[src/rtl/player_hit_manager.sv]
// Player hit manager: tracks remaining lives, grants a frame-counted
// invulnerability window with a blink after each non-fatal hit, and
// flags game over. All outputs are registered.
module player_hit_manager #(
  parameter int INIT_LIVES    = 3,
  parameter int LIVES_W       = 3,
  parameter int INVULN_FRAMES = 90,
  parameter int BLINK_PERIOD  = 8
) (
  input  logic               clk,
  input  logic               reset,
  input  logic               startOfFrame,
  input  logic               hitPulse,
  input  logic               restart,
  output logic [LIVES_W-1:0] lives,
  output logic               invulnerable,
  output logic               playerVisible,
  output logic               gameOver,
  output logic               lifeLostPulse
);

  localparam int INV_W = $clog2(INVULN_FRAMES + 1);
  localparam int BLK_W = $clog2(BLINK_PERIOD + 1);

  localparam logic [1:0] ST_ALIVE     = 2'd0;
  localparam logic [1:0] ST_INVULN    = 2'd1;
  localparam logic [1:0] ST_GAME_OVER = 2'd2;

  localparam logic [INV_W-1:0]   INV_LOAD   = INV_W'(INVULN_FRAMES);
  localparam logic [INV_W-1:0]   INV_ONE    = INV_W'(1);
  localparam logic [BLK_W-1:0]   BLK_LAST   = BLK_W'(BLINK_PERIOD - 1);
  localparam logic [BLK_W-1:0]   BLK_ONE    = BLK_W'(1);
  localparam logic [LIVES_W-1:0] LIVES_INIT = LIVES_W'(INIT_LIVES);
  localparam logic [LIVES_W-1:0] LIVES_ONE  = LIVES_W'(1);

  logic [1:0]         state_q, state_d;
  logic [LIVES_W-1:0] lives_q, lives_d;
  logic [INV_W-1:0]   inv_cnt_q, inv_cnt_d;
  logic [BLK_W-1:0]   blink_cnt_q, blink_cnt_d;
  logic               blink_phase_q, blink_phase_d;
  logic               hit_prev_q;
  logic               life_lost_q, life_lost_d;
  logic               invulnerable_q, invulnerable_d;
  logic               visible_q, visible_d;
  logic               game_over_q, game_over_d;
  logic               hit_edge_s;

  // Rising edge of the hit level; a level held across state changes never retriggers.
  assign hit_edge_s = hitPulse & ~hit_prev_q;

  // Next-state logic: restart wins over everything, then per-state behaviour.
  always_comb begin
    state_d       = state_q;
    lives_d       = lives_q;
    inv_cnt_d     = inv_cnt_q;
    blink_cnt_d   = blink_cnt_q;
    blink_phase_d = blink_phase_q;
    life_lost_d   = 1'b0;
    if (restart) begin
      state_d       = ST_ALIVE;
      lives_d       = LIVES_INIT;
      inv_cnt_d     = '0;
      blink_cnt_d   = '0;
      blink_phase_d = 1'b0;
    end else begin
      case (state_q)
        ST_ALIVE: begin
          if (hit_edge_s) begin
            life_lost_d = 1'b1;
            if (lives_q <= LIVES_ONE) begin
              lives_d = '0;
              state_d = ST_GAME_OVER;
            end else begin
              // Loading the window takes priority over a coincident frame start.
              lives_d       = lives_q - LIVES_ONE;
              state_d       = ST_INVULN;
              inv_cnt_d     = INV_LOAD;
              blink_cnt_d   = '0;
              blink_phase_d = 1'b0;
            end
          end else begin
            state_d = ST_ALIVE;
          end
        end
        ST_INVULN: begin
          if (startOfFrame) begin
            inv_cnt_d = inv_cnt_q - INV_ONE;
            if (blink_cnt_q == BLK_LAST) begin
              blink_cnt_d   = '0;
              blink_phase_d = ~blink_phase_q;
            end else begin
              blink_cnt_d = blink_cnt_q + BLK_ONE;
            end
            if (inv_cnt_q <= INV_ONE) begin
              state_d       = ST_ALIVE;
              inv_cnt_d     = '0;
              blink_cnt_d   = '0;
              blink_phase_d = 1'b0;
            end else begin
              state_d = ST_INVULN;
            end
          end else begin
            state_d = ST_INVULN;
          end
        end
        ST_GAME_OVER: begin
          lives_d = '0;
        end
        default: begin
          state_d = ST_ALIVE;
        end
      endcase
    end
  end

  // Output decode from the next state so every output comes straight from a flop.
  always_comb begin
    invulnerable_d = (state_d == ST_INVULN);
    game_over_d    = (state_d == ST_GAME_OVER);
    visible_d      = (state_d == ST_INVULN) ? blink_phase_d : 1'b1;
  end

  // State, counters and registered outputs.
  always_ff @(posedge clk or posedge reset) begin
    if (reset) begin
      state_q        <= ST_ALIVE;
      lives_q        <= LIVES_INIT;
      inv_cnt_q      <= '0;
      blink_cnt_q    <= '0;
      blink_phase_q  <= 1'b0;
      hit_prev_q     <= 1'b0;
      life_lost_q    <= 1'b0;
      invulnerable_q <= 1'b0;
      visible_q      <= 1'b1;
      game_over_q    <= 1'b0;
    end else begin
      state_q        <= state_d;
      lives_q        <= lives_d;
      inv_cnt_q      <= inv_cnt_d;
      blink_cnt_q    <= blink_cnt_d;
      blink_phase_q  <= blink_phase_d;
      hit_prev_q     <= hitPulse;
      life_lost_q    <= life_lost_d;
      invulnerable_q <= invulnerable_d;
      visible_q      <= visible_d;
      game_over_q    <= game_over_d;
    end
  end

  assign lives         = lives_q;
  assign invulnerable  = invulnerable_q;
  assign playerVisible = visible_q;
  assign gameOver      = game_over_q;
  assign lifeLostPulse = life_lost_q;

endmodule

[config.mk]
export PLATFORM = ihp-sg13g2
export DESIGN_NAME = player_hit_manager
export DESIGN_NICKNAME = d
export VERILOG_FILES = /design/src/rtl/player_hit_manager.sv
export SDC_FILE = /design/constraint.sdc
export NUM_CORES = 1
export LEC_CHECK = 0
export ABC_AREA = 1
export BUFFER_PORTS_ARGS = -buffer_cell sg13g2_buf_2
export CORE_AREA = 22 22 85 88
export CTS_BUF_LIST = sg13g2_buf_2
export CTS_CLUSTER_SIZE = 4
export DETAILED_ROUTE_END_ITERATION = 12
export DIE_AREA = 0 0 107 110
export PLACE_DENSITY_LB_ADDON = 0.08
export SETUP_SLACK_MARGIN = 0.02
export SLEW_MARGIN = 0
export SYNTH_ARGS = -nofsm -noshare
export SYNTH_HDL_FRONTEND = slang
export SYNTH_SLANG_ARGS = --single-unit
export TNS_END_PERCENT = 5
[constraint.sdc]
create_clock -name clk -period 1 [get_ports clk]
set_input_delay 0.05 -clock clk [delete_from_list [all_inputs] [get_ports clk]]
set_output_delay 0.05 -clock clk [all_outputs]
set_load 0.05 [all_outputs]
### Yosys cells after proc, flatten, opt, wreduce, memory -nomap -nowiden

Index checks and enable logic that the tools add are counted.

* memory bits (read-only): 0
* RAM bits: 0
* word-level logic and storage cells: 65
* bits in latches: 0
* output and inout port bits: 7
* bits of input ports: 5
* memories: 0
* register bits: 22

* multipliers: 0
* $add $sub $neg: 3
* equal/unequal tests: 8
* reduce and logical (&&, ||, !) cells: 5
* divide/modulo/power cells: 0
* shift operators: 0
* bitwise operators: 3
* muxes and demuxes: 34
* $lt $le $gt $ge: 2

Operators with widths (number)
* two-way mux 7 bit: 5
* two-way mux 4 bit: 6
* case mux 7 bit (2 select lines): 1
* two-way mux 1 bit: 11
* two-way mux 3 bit: 3
* inequality test 3 bit, second input constant: 3
* two-way mux 2 bit: 4
* case mux 4 bit (2 select lines): 1
* less-or-equal comparator 7 x 1 -> 1 bit, second input constant: 1
* subtractor 7 x 1 -> 7 bit, second input constant: 1
* case mux 2 bit (3 select lines): 1
* case mux 3 bit (2 select lines): 1
* nonzero test 3 bit: 2
* adder 4 x 1 -> 4 bit, second input constant: 1
* == test 2 x 1 -> 1 bit, second input constant: 2
* == test 2 bit, second input constant: 2
* == test 4 x 3 -> 1 bit, second input constant: 1
* AND reduction 4 bit: 1
* less-or-equal comparator 3 x 1 -> 1 bit, second input constant: 1
* subtractor 3 x 1 -> 3 bit, second input constant: 1
* logical NOT 2 bit: 1
* inverter 1 bit: 2
* case mux 1 bit (2 select lines): 1
* AND reduction 2 bit: 1
* AND 1 bit: 1

### Depth between registers and ports, before layout

Gate-level depths: netlist of the first run.

* depth in word-level cells: 7
* depth in mapped cells: 8
* depth with buffers taken out: 8

### Worst setup path before layout of the first run

No wires, ideal clock.

* kind: register to register
* from: reg, netlist name invulnerable
* to: reg blink_cnt_q[0]
* arrival: 890 ps
* period minus slack after synthesis: 1009 ps
* data required time: 881 ps
* path buffers: 1
* cell stages (with the launch flop): 9
* slack: -9 ps
* cell sequence: dfrbpq_1 > inv_4 > nor2_2 > nand2_2 > o21ai_1 > nand2_2 > buf_4 > nand3_1 > nand2_1

RTL lines
* to (signal assigned): RTL line 140 `blink_cnt_q <= blink_cnt_d;`
* to (decl): RTL line 39 `logic [BLK_W-1:0] blink_cnt_q, blink_cnt_d;`

==> results of run 1 <==
[layer usage]
layer	part of all wire, %	vias up	global-route usage (%)
Metal3	46	14	7.20
Metal2	51	425	11.0
Metal1	-	540	-
Metal5	0.29	-	0
Metal4	2.4	2	0
[synth_stat cells]
master | instances | area, sq um
nor2_1 | 11 | 79.8
inv_4 | 1 | 10.9
nand2_2 | 4 | 43.5
buf_2 | 1 | 9.07
a21oi_1 | 5 | 45.4
o21ai_1 | 7 | 63.5
nor2b_1 | 3 | 27.2
nand2_1 | 40 | 290
nor2_2 | 6 | 65.3
or2_1 | 1 | 9.07
inv_1 | 14 | 76.2
nand3_1 | 18 | 163
nor3_1 | 3 | 27.2
xnor2_1 | 4 | 58.1
buf_4 | 1 | 14.5
dfrbpq_1 | 20 | 980
inv_2 | 3 | 21.8
xor2_1 | 1 | 14.5
nand2b_1 | 6 | 54.4
[cell type report]
type / instances / area, sq um
inverter: 18 / 112
fill: 231 / 1710
sequential: 20 / 985
timing repair buffer: 24 / 209
clock buffer: 8 / 72.6
multi-input combinational: 109 / 953
[state kept, by name, summed over array words and instances (netlist names)]
register	flops
lifeLostPulse	1
inv_cnt_q	7
blink_cnt_q	4
hit_prev_q	1
invulnerable	1
blink_phase_q	1
lives	3
gameOver	1
playerVisible	1
[final timing paths]
| kind | to |
|---|---|
| worst min register to register | blink_cnt_q[3] |
| worst max register to register | inv_cnt_q[1] |
| min in group asynchronous | blink_cnt_q[2] |
| max in group asynchronous | inv_cnt_q[6] |
| worst min-delay path | blink_phase_q |
| worst max-delay path | inv_cnt_q[1] |
[cells by family after synthesis]
kind of cell / count (synthesis) / synth area share, %
AO/OA/AOI/OAI: 12 / 5.30
XOR/XNOR: 5 / 3.53
buffers and inverters: 20 / 6.45
flip-flops: 20 / 47.7
AND/OR/NAND/NOR: 92 / 37.0
[worst reg2reg max path: cells and delay by family, from the launching register on]
family                 cells  stage delay, ns
DFF                        1            0.21
and+or+nand+nor            6            0.53
AOI/OAI and AO/OA          1            0.05
buffers and inverters      1            0.03
[metrics by stage]
step | cells | hold WS [ns] | TNS [ns] | utilization, %
after floorplan | 149 | 0.0822 | 0 | -
after global placement | 166 | 0.148 | 0 | 54.3
after detailed placement | 166 | 0.151 | 0 | 54.3
after CTS | 177 | 0.0188 | 0 | 56.8
after global routing | 179 | 0.00347 | -0.116 | 57.7
final | 179 | 0.0209 | 0 | 57.7
[where the power goes]
part           internal, W  switching [W]
Combinational     0.000196       0.000343
Sequential         0.00120      0.0000463
Clock             0.000156       0.000176
Total              0.00155       0.000565
[timing repair]
action                                  in CTS  in global routing
setup buffers                                2                  2
endpoints found under the setup margin       4                 12
pin swaps                                    2                  9
cloned                                       0                  0
resized for setup                            0                  7
endpoints found under the hold margin        1                  0
hold buffers                                 1                  0
==> results.md, run 1 <==
* Pins over their fanout limit at 0
* Total I/O pin count at 12
* Minimum clock period after layout at between 0.9 and 1 ns
* Initial DRC count at between 60 and 70
* F_max at between 1000 and 1500 MHz
* Area Overhead vs Synth at 13.5%
* FF-to-FF setup slack at 0.07 ns
* Seq/Total Area, Yosys at 47.7%
* CP Capture Type: register
* CP peak stage delay at about 0.21 ns
* DP Wirelength at roughly 2.6 mm
* Post-route ant nets at 0
* Setup WS pre-CTS at 0.0190 ns
* Critical path depth at 8
* First-pass GRT wire length at approximately 5.7 mm
* Hold Path Depth at 2
* # Taps at 0
* DIE HEIGHT at 110 um
* Max cap viols at 0
* Slew headroom at 92.3%
* Yosys cell types at 19
* CTS tree: built
* CP Class: register to register
* Leakage at between 100 and 150 nW
* HP Class: input pin to register
* Power per Cell Area at between 900 and 1000 nW/um^2
* Ratio of cells with drive above 1 in the final layout at roughly a quarter
* CTS Root Cell: buf_2
* Crit. Startpoint: invulnerable
* RSZ-0062 raised after global routing: true
* GRT overflow at 0
* Mean Syn Cell Area at 13.8 sq um
* Deepest clock path buffer count at 2
* Largest net degree at the start of global routing at 9
* Number of global-route vias before repair at between 1000 and 1500
* Residual DRC count at 0
* R2R cell count at 8
* Initial antenna violation count at 0
* Routed wire length per instance at 19.0 um
* Total power at between 0.002 and 0.0025 W
* Initial core utilization at 50.8%
* Crit path required time at between 1 and 1.5 ns
* WL Metal4 at around 80 um
* Post-synthesis cell area at between 2000 and 2500 sq um
* Area after DPL at 2190 sq um
* Metal2 Wirelength at ~1.7 mm
* Routed wire length at between 3 and 4 mm
* Antenna diodes at 0
* Final worst setup slack at ~0.073 ns
* Final net count at approximately 180
* GPL Wtd Cong at between 0.4 and 0.5
* Actual slew at the worst max-slew pin at around 0.19 ns
* Final Max Slew Viols at 0
* IO Port Bufs at 11
* Slowest library cell on the worst path: dfrbpq_2
* Die ar. at about 12000 sq um
* RR Startpoint: invulnerable
* Post-Route Skew at around 0.011 ns
* Setup violations, final at 0
* Min-delay src: restart
* Worst-skew pair later-pin latency at ~0.20 ns
* Startpoint Class: register
* Clock sink total at 20
* First-pass DRT Iterations at 4
* Most common cell after layout, fill and taps aside: nand2_1
* Most frequent cells in the layout: nand2_1 (38), buf_2 (22), nand3_1 (18)
* Status: completed
* CTS H-tree lvls at 2
* Clk pin slew, worst setup/hold paths at roughly 0.060 ns
* Arrival time at the worst endpoint at ~1 ns
* Final Hold Viols at 0
* Synthesized netlist net count at 154
* CP cell instances: inv_4 -> nor2_2 -> nand2_2 -> o21ai_1 -> nand2_2 -> nor2_2 -> nand2b_1 -> nand2_1
* Total GRT Usage at between 4 and 5%
* Buffers plus inverters on the worst setup path at 1
* Post-route design area at approximately 2300 sq um
* Crit Path Max Fanout at 6
* Via-to-Cell Ratio at ~5.5
* Via count at just under 1000
* Die X at between 100 and 150 um
* Tcrit/Tclk final at around 93%
* Max VDD drop at 0.0107 V
* Cells after synthesis at between 100 and 150
* Core area at roughly 4000 sq um
* Cell family with most CP delay: simple AND/OR/NAND/NOR gates
* Yosys warns at 1
* #FFs+latches synth at 20
* Num CTS Buffers at 5
* Metal3 wire length at between 1.5 and 2 mm
* Site Rows at 17
No activity file was read; power rests on OpenSTA's default activity.
==> run 2, diff against run 1 <==
CTS_BUF_LIST = default   (was sg13g2_buf_2)
CTS_CLUSTER_SIZE = 6   (was 4)
==> run 2 against run 1 <==
Via count increased by 1.3%. Clock skew shrank 0.00075 ns. Non-clock buffer count fell by 1. Register-to-register slack hardly changed. Cell count is 0.56% lower. Global-route usage decreased by 0.11 points. Fmax up 0.35%. Sequential share of layout area is 0.23 points higher. Critical path depth is the same.
==> results.md, run 2 (synthesis results as in run 1) <==
* Status: completed (unchanged)
* RSZ-0062 raised after global routing: true (unchanged)
* Clock sink total at 20 (unchanged)
* Most common cell after layout, fill and taps aside: nand2_1 (unchanged)
* Area Overhead vs Synth at 12.9% (was 13.5%)
* Minimum clock period after layout at 0.923 ns (was 0.927 ns)
* IO Port Bufs at 11 (unchanged)
* Gate power share at 25.8% (was 25.5%)
* Core area at 4040 sq um (unchanged)
* Die ar. at 11800 sq um (unchanged)
* Pint at 0.00152 W (was 0.00155 W)
* Routed wire length per instance at 18.8 um (was 19.0 um)
* DIE HEIGHT at 110 um (unchanged)
* Final Max Slew Viols at 0 (unchanged)
* CP Capture Type: register (unchanged)
* Switching pwr at 0.000560 W (was 0.000565 W)
* Deepest clock path buffer count at 2 (unchanged)
* CP Class: register to register (unchanged)
* Most frequent cells in the layout: nand2_1 (38), buf_2 (19), nand3_1 (18) (was nand2_1 (38), buf_2 (22), nand3_1 (18))
* Post-route ant nets at 0 (unchanged)
* Total I/O pin count at 12 (unchanged)
* CTS tree: built (unchanged)
* Worst-skew pair later-pin latency at 0.20 ns (about the same)
* Ratio of cells with drive above 1 in the final layout at 21.9% (was 23.5%)
* Arrival time at the worst endpoint at 1.00 ns (was 1.01 ns)
* Die X at 107 um (unchanged)
* Final TNS setup at 0 ns (unchanged)
* WL Metal4 at 82 um (was 81 um)
* Top reg by flops: inv_cnt_q (unchanged)
* Via count at 994 (was 981)
* GPL Wtd Cong at 0.464 (unchanged)
* Post-Route Skew at 0.00990 ns (was 0.0106 ns)
* Max cap viols at 0 (unchanged)
* Num CTS Buffers at 5 (unchanged)
* Total power at 0.00208 W (was 0.00211 W)
* CTS H-tree lvls at 2 (unchanged)
* Number of global-route vias before repair at 1003 (was 1004)
* First-pass GRT wire length at 5.64 mm (was 5.67 mm)
* Initial antenna violation count at 0 (unchanged)
* Actual slew at the worst max-slew pin at 0.187 ns (was 0.194 ns)
* Routed wire length at 3.34 mm (was 3.40 mm)
* Largest register FFs at 7 (unchanged)
* GRT overflow at 0 (unchanged)
* DP Wirelength at 2.59 mm (unchanged)
* Total GRT Usage at 4.35% (was 4.46%)
* Crit Path Max Fanout at 6 (unchanged)
* Pins over their fanout limit at 0 (unchanged)
* Clk pwr share at 14.6% (was 15.7%)
* First-pass DRT Iterations at 4 (unchanged)
* Via-to-Cell Ratio at 5.58 (was 5.48)
* Post-route design area at 2320 sq um (was 2330 sq um)
* Switch share at 26.9% (was 26.7%)
* Sequential Power Share at 59.6% (was 58.8%)
* Site Rows at 17 (unchanged)
* Slew headroom at 92.6% (was 92.3%)
* HP Class: input pin to register (unchanged)
* Setup violations, final at 0 (unchanged)
* Initial core utilization at 50.8% (unchanged)
* Final net count at 182 (was 183)
* Crit path required time at 1.08 ns (was 1.09 ns)
* # Taps at 0 (unchanged)
* Initial DRC count at 72 (was 69)
* F_max at 1080 MHz (about the same)
* Max VDD drop at 0.0105 V (was 0.0107 V)
* Startpoint Class: register (unchanged)
* Clk pin slew, worst setup/hold paths at 0.06 ns (about the same)
* Metal2 Wirelength at 1.70 mm (was 1.75 mm)
* Area after DPL at 2190 sq um (unchanged)
* Highest metal used: Metal4 (was Metal5)
* Final Hold Viols at 0 (unchanged)
* Tcrit/Tclk final at 92.3% (was 92.7%)
* Residual DRC count at 0 (unchanged)
* Power per Cell Area at 899 nW/um^2 (was 907 nW/um^2)
* Leakage at 118 nW (was 116 nW)
* CTS Root Cell: buf_2 (unchanged)
* Largest net degree at the start of global routing at 9 (unchanged)
* Antenna diodes at 0 (unchanged)
* Metal3 wire length at 1.56 mm (about the same)
## run 2: power groups by stage
stage / registers, W / logic, W / clock network [W]
detailed placement: 0.00126 / 0.000515 / 0
global placement: 0.00126 / 0.000518 / 0
global route: 0.00125 / 0.000596 / 0.000338
floorplan: 0.00127 / 0.000377 / 0
CTS: 0.00124 / 0.000529 / 0.000309
finish: 0.00124 / 0.000537 / 0.000304
## run 2: worst paths after layout
kind / startpoint / to / slack [ns] / cells after the start
max in group asynchronous: reset / inv_cnt_q[6] / 0.62 / 3
hold reg to reg: blink_cnt_q[3] / blink_cnt_q[3] / 0.28 / 2
setup / recovery: invulnerable / inv_cnt_q[1] / 0.08 / 8
min in group asynchronous: reset / blink_cnt_q[2] / 0.16 / 2
setup reg to reg: invulnerable / inv_cnt_q[1] / 0.08 / 8
hold / removal: restart / blink_phase_q / 0.03 / 2
## run 2: layout make-up
type	instances	area, sq um
clock buffer	8	67.1
fill	228	1720
inverter	18	112
multi-input combinational	109	953
sequential	20	985
timing repair buffer	23	201
## run 2: metal layers
metal   global-route usage (%)  vias to the layer above
Metal5                       0                        -
Metal4                       0                        0
Metal3                    7.20                       25
Metal1                       -                      538
Metal2                    10.5                      431
## run 2: critical path: stages, from the launching register on
cell	delay (ns)
dfrbpq_2	0.21
inv_4	0.04
nor2_2	0.09
nand2_2	0.06
o21ai_1	0.05
nand2_2	0.13
nor2_2	0.13
nand2b_1	0.08
nand2_1	0.04
## run 2: through the flow
stage | utilization (%) | instances | hold WS [ns] | setup WS, ns
CTS | 56.7 | 177 | 0.0258 | 0.0444
finish | 57.4 | 178 | 0.0273 | 0.0766
floorplan | - | 149 | 0.0822 | 0.0469
global route | 57.4 | 178 | 0.0177 | -0.0209
detailed placement | 54.3 | 166 | 0.151 | 0.0190
global placement | 54.3 | 166 | 0.148 | 0.0199
## run 2: repair_timing
action	CTS	global route
resized for setup	0	7
setup endpoints to repair	4	12
setup buffers	2	1
pin swaps	2	7
hold buffers	1	0
hold endpoints to repair	1	0
==> run 3, diff against run 2 <==
BUFFER_PORTS_ARGS = default   (was -buffer_cell sg13g2_buf_2)
DONT_BUFFER_PORTS = 1   (was default)
==> run 3 against run 2 <==
Wire length grew 6.4%. Register-to-register slack worse by 0.03 ns. Worst setup slack got worse by 0.029 ns. Count of clock-buffer cells in the layout unchanged. Hold slack improved by 0.021 ns. Non-clock buffer count decreased by 2. Critical endpoint is now inv_cnt_q[4]. Largest cell class unchanged.
==> results.md, run 3 (synthesis results as in run 1) <==
* Status: completed (unchanged)
* Via-to-Cell Ratio at 5.74 (was 5.58)
* R2R cell count at 8 (unchanged)
* Max VDD drop at 0.00730 V (was 0.0105 V)
* Die X at 107 um (unchanged)
* Crit Path Max Fanout at 8 (was 6)
* Setup WS pre-CTS at 0.0716 ns (was 0.0190 ns)
* DIE HEIGHT at 110 um (unchanged)
* Power per Cell Area at 927 nW/um^2 (was 899 nW/um^2)
* Initial DRC count at 31 (was 72)
* Via count at 1010 (was 994)
* Buffers plus inverters on the worst setup path at 1 (unchanged)
* Clock sink total at 20 (unchanged)
* Final Hold Viols at 0 (unchanged)
* Total GRT Usage at 4.60% (was 4.35%)
* First-pass DRT Iterations at 4 (unchanged)
* Most common cell after layout, fill and taps aside: nand2_1 (unchanged)
* Arrival time at the worst endpoint at 1.04 ns (was 1.00 ns)
* Total power at 0.00212 W (was 0.00208 W)
* FF-to-FF setup slack at 0.05 ns (was 0.08 ns)
* Largest net degree at the start of global routing at 9 (unchanged)
* CTS tree: built (unchanged)
* Crit. Startpoint: invulnerable (unchanged)
* R2R Path End: inv_cnt_q[4] (was inv_cnt_q[1])
* CTS H-tree lvls at 2 (unchanged)
* Metal2 Wirelength at 1.70 mm (about the same)
* Final worst setup slack at 0.0475 ns (was 0.0766 ns)
* Post-route design area at 2290 sq um (was 2320 sq um)
* # Taps at 0 (unchanged)
* Post-route ant nets at 0 (unchanged)
* Area Overhead vs Synth at 11.7% (was 12.9%)
* Worst-skew pair later-pin latency at 0.20 ns (about the same)
* GRT overflow at 0 (unchanged)
* Post-Route Skew at 0.00575 ns (was 0.00990 ns)
* Core Util, Final at 56.8% (was 57.4%)
* Routed wire length at 3.56 mm (was 3.34 mm)
* Initial antenna violation count at 0 (unchanged)
* First-pass GRT wire length at 5.85 mm (was 5.64 mm)
* Core area at 4040 sq um (unchanged)
* Metal3 wire length at 1.67 mm (was 1.56 mm)
* Deepest clock path buffer count at 2 (unchanged)
* CTS Root Cell: buf_2 (unchanged)
* Initial core utilization at 50.8% (unchanged)
* Final net count at 180 (was 182)
* Die ar. at 11800 sq um (unchanged)
* IO Port Bufs at 0 (was 11)
* Largest register FFs at 7 (unchanged)
* DP Wirelength at 2.66 mm (was 2.59 mm)
* Most frequent cells in the layout: nand2_1 (38), buf_1 (19), nand3_1 (18), dfrbpq_1 (18), inv_1 (14) (was nand2_1 (38), buf_2 (19), nand3_1 (18))
* CP Class: register to register (unchanged)
* Ratio of cells with drive above 1 in the final layout at 15.3% (was 21.9%)
* CP peak stage delay at 0.22 ns (was 0.21 ns)
* Slew headroom at 90.5% (was 92.6%)
* Slowest library cell on the worst path: dfrbpq_2 (unchanged)
* Antenna diodes at 0 (unchanged)
* Startpoint Class: register (unchanged)
* F_max at 1050 MHz (was 1080 MHz)
* Num CTS Buffers at 5 (unchanged)
* CP cell instances: inv_4 -> nor2_2 -> nand2_2 -> o21ai_1 -> nand2_2 -> nor2_2 -> nand2_1 -> nand2_1 (was inv_4 -> nor2_2 -> nand2_2 -> o21ai_1 -> nand2_2 -> nor2_2 -> nand2b_1 -> nand2_1)
* WL Metal4 at 185 um (was 82 um)
* Tcrit/Tclk final at 95.3% (was 92.3%)
* Filler cells at 245 (was 228)
* RR Startpoint: invulnerable (unchanged)
* Cell family with most CP delay: simple AND/OR/NAND/NOR gates (unchanged)
* Total I/O pin count at 12 (unchanged)
* Setup violations, final at 0 (unchanged)
* Critical path depth at 8 (unchanged)
* HP Class: input pin to register (unchanged)
* Minimum clock period after layout at 0.953 ns (was 0.923 ns)
* Clk pin slew, worst setup/hold paths at 0.07 ns (was 0.06 ns)
* Pins over their fanout limit at 0 (unchanged)
* CP Capture Type: register (unchanged)
* Top reg by flops: inv_cnt_q (unchanged)
* Actual slew at the worst max-slew pin at 0.239 ns (was 0.187 ns)
* Routed wire length per instance at 20.2 um (was 18.8 um)
* Site Rows at 17 (unchanged)
* Final Max Slew Viols at 0 (unchanged)
* Worst setup path end: inv_cnt_q[4] (was inv_cnt_q[1])
* Hold_ws at 0.0487 ns (was 0.0273 ns)
* Hold Path Depth at 4 (was 2)
* Residual DRC count at 0 (unchanged)
* Leakage at 115 nW (was 118 nW)
* RSZ-0062 raised after global routing: true (unchanged)
* Max cap viols at 0 (unchanged)
* Number of global-route vias before repair at 1007 (was 1003)
* Crit path required time at 1.09 ns (was 1.08 ns)
* Area after DPL at 2130 sq um (was 2190 sq um)
* GPL Wtd Cong at 0.464 (about the same)
==> run 3: metrics by stage <==
| stage | TNS, ns | instances |
|---|---|---|
| 3_3_place_gp | 0 | 161 |
| 6_report | 0 | 176 |
| 5_1_grt | -0.0924 | 176 |
| 3_5_place_dp | 0 | 161 |
| 2_1_floorplan | 0 | 149 |
| 4_1_cts | 0 | 171 |
==> run 3: metal layers <==
layer	up-vias	GRT usage (%)	share of wire [%]
Metal5	-	0	0
Metal4	0	0.368	5.2
Metal3	33	7.87	47
Metal2	443	10.5	48
Metal1	534	-	-
==> run 3: what timing repair did <==
item	CTS	global route
endpoints found under the setup margin	0	16
hold buffers	2	0
resized for setup	0	6
setup buffers	0	5
hold endpoints to repair	7	0
==> run 3: worst register-to-register path: stages (launching register included) <==
cell      delay (ns)
dfrbpq_2        0.22
inv_4           0.04
nor2_2          0.08
nand2_2         0.05
o21ai_1         0.05
nand2_2         0.15
nor2_2          0.12
nand2_1         0.07
nand2_1         0.04
==> run 3: how the worst min path moves through the flow <==
stage	start	endpoint	slack (ns)
floorplan	hitPulse	hit_prev_q	0.08
global placement	hitPulse	hit_prev_q	0.08
detailed placement	hitPulse	hit_prev_q	0.08
CTS	hitPulse	lifeLostPulse	0.04
global route	hitPulse	lifeLostPulse	0.06
finish	hitPulse	lifeLostPulse	0.05
==> run 3: report_power, final <==
| part | switching (W) | internal, W | total (W) |
|---|---|---|---|
| combinational | 0.000340 | 0.000204 | 0.000544 |
| sequential | 0.0000598 | 0.00119 | 0.00125 |
| clock | 0.000195 | 0.000133 | 0.000329 |
==> run 3: area by class of cell <==
type | count | area, sq um | area share [%]
clock buffer | 8 | 67.1 | 2.93
inverter | 18 | 109 | 4.75
timing repair buffer | 21 | 181 | 7.91
sequential | 20 | 983 | 42.9
multi-input combinational | 109 | 953 | 41.5
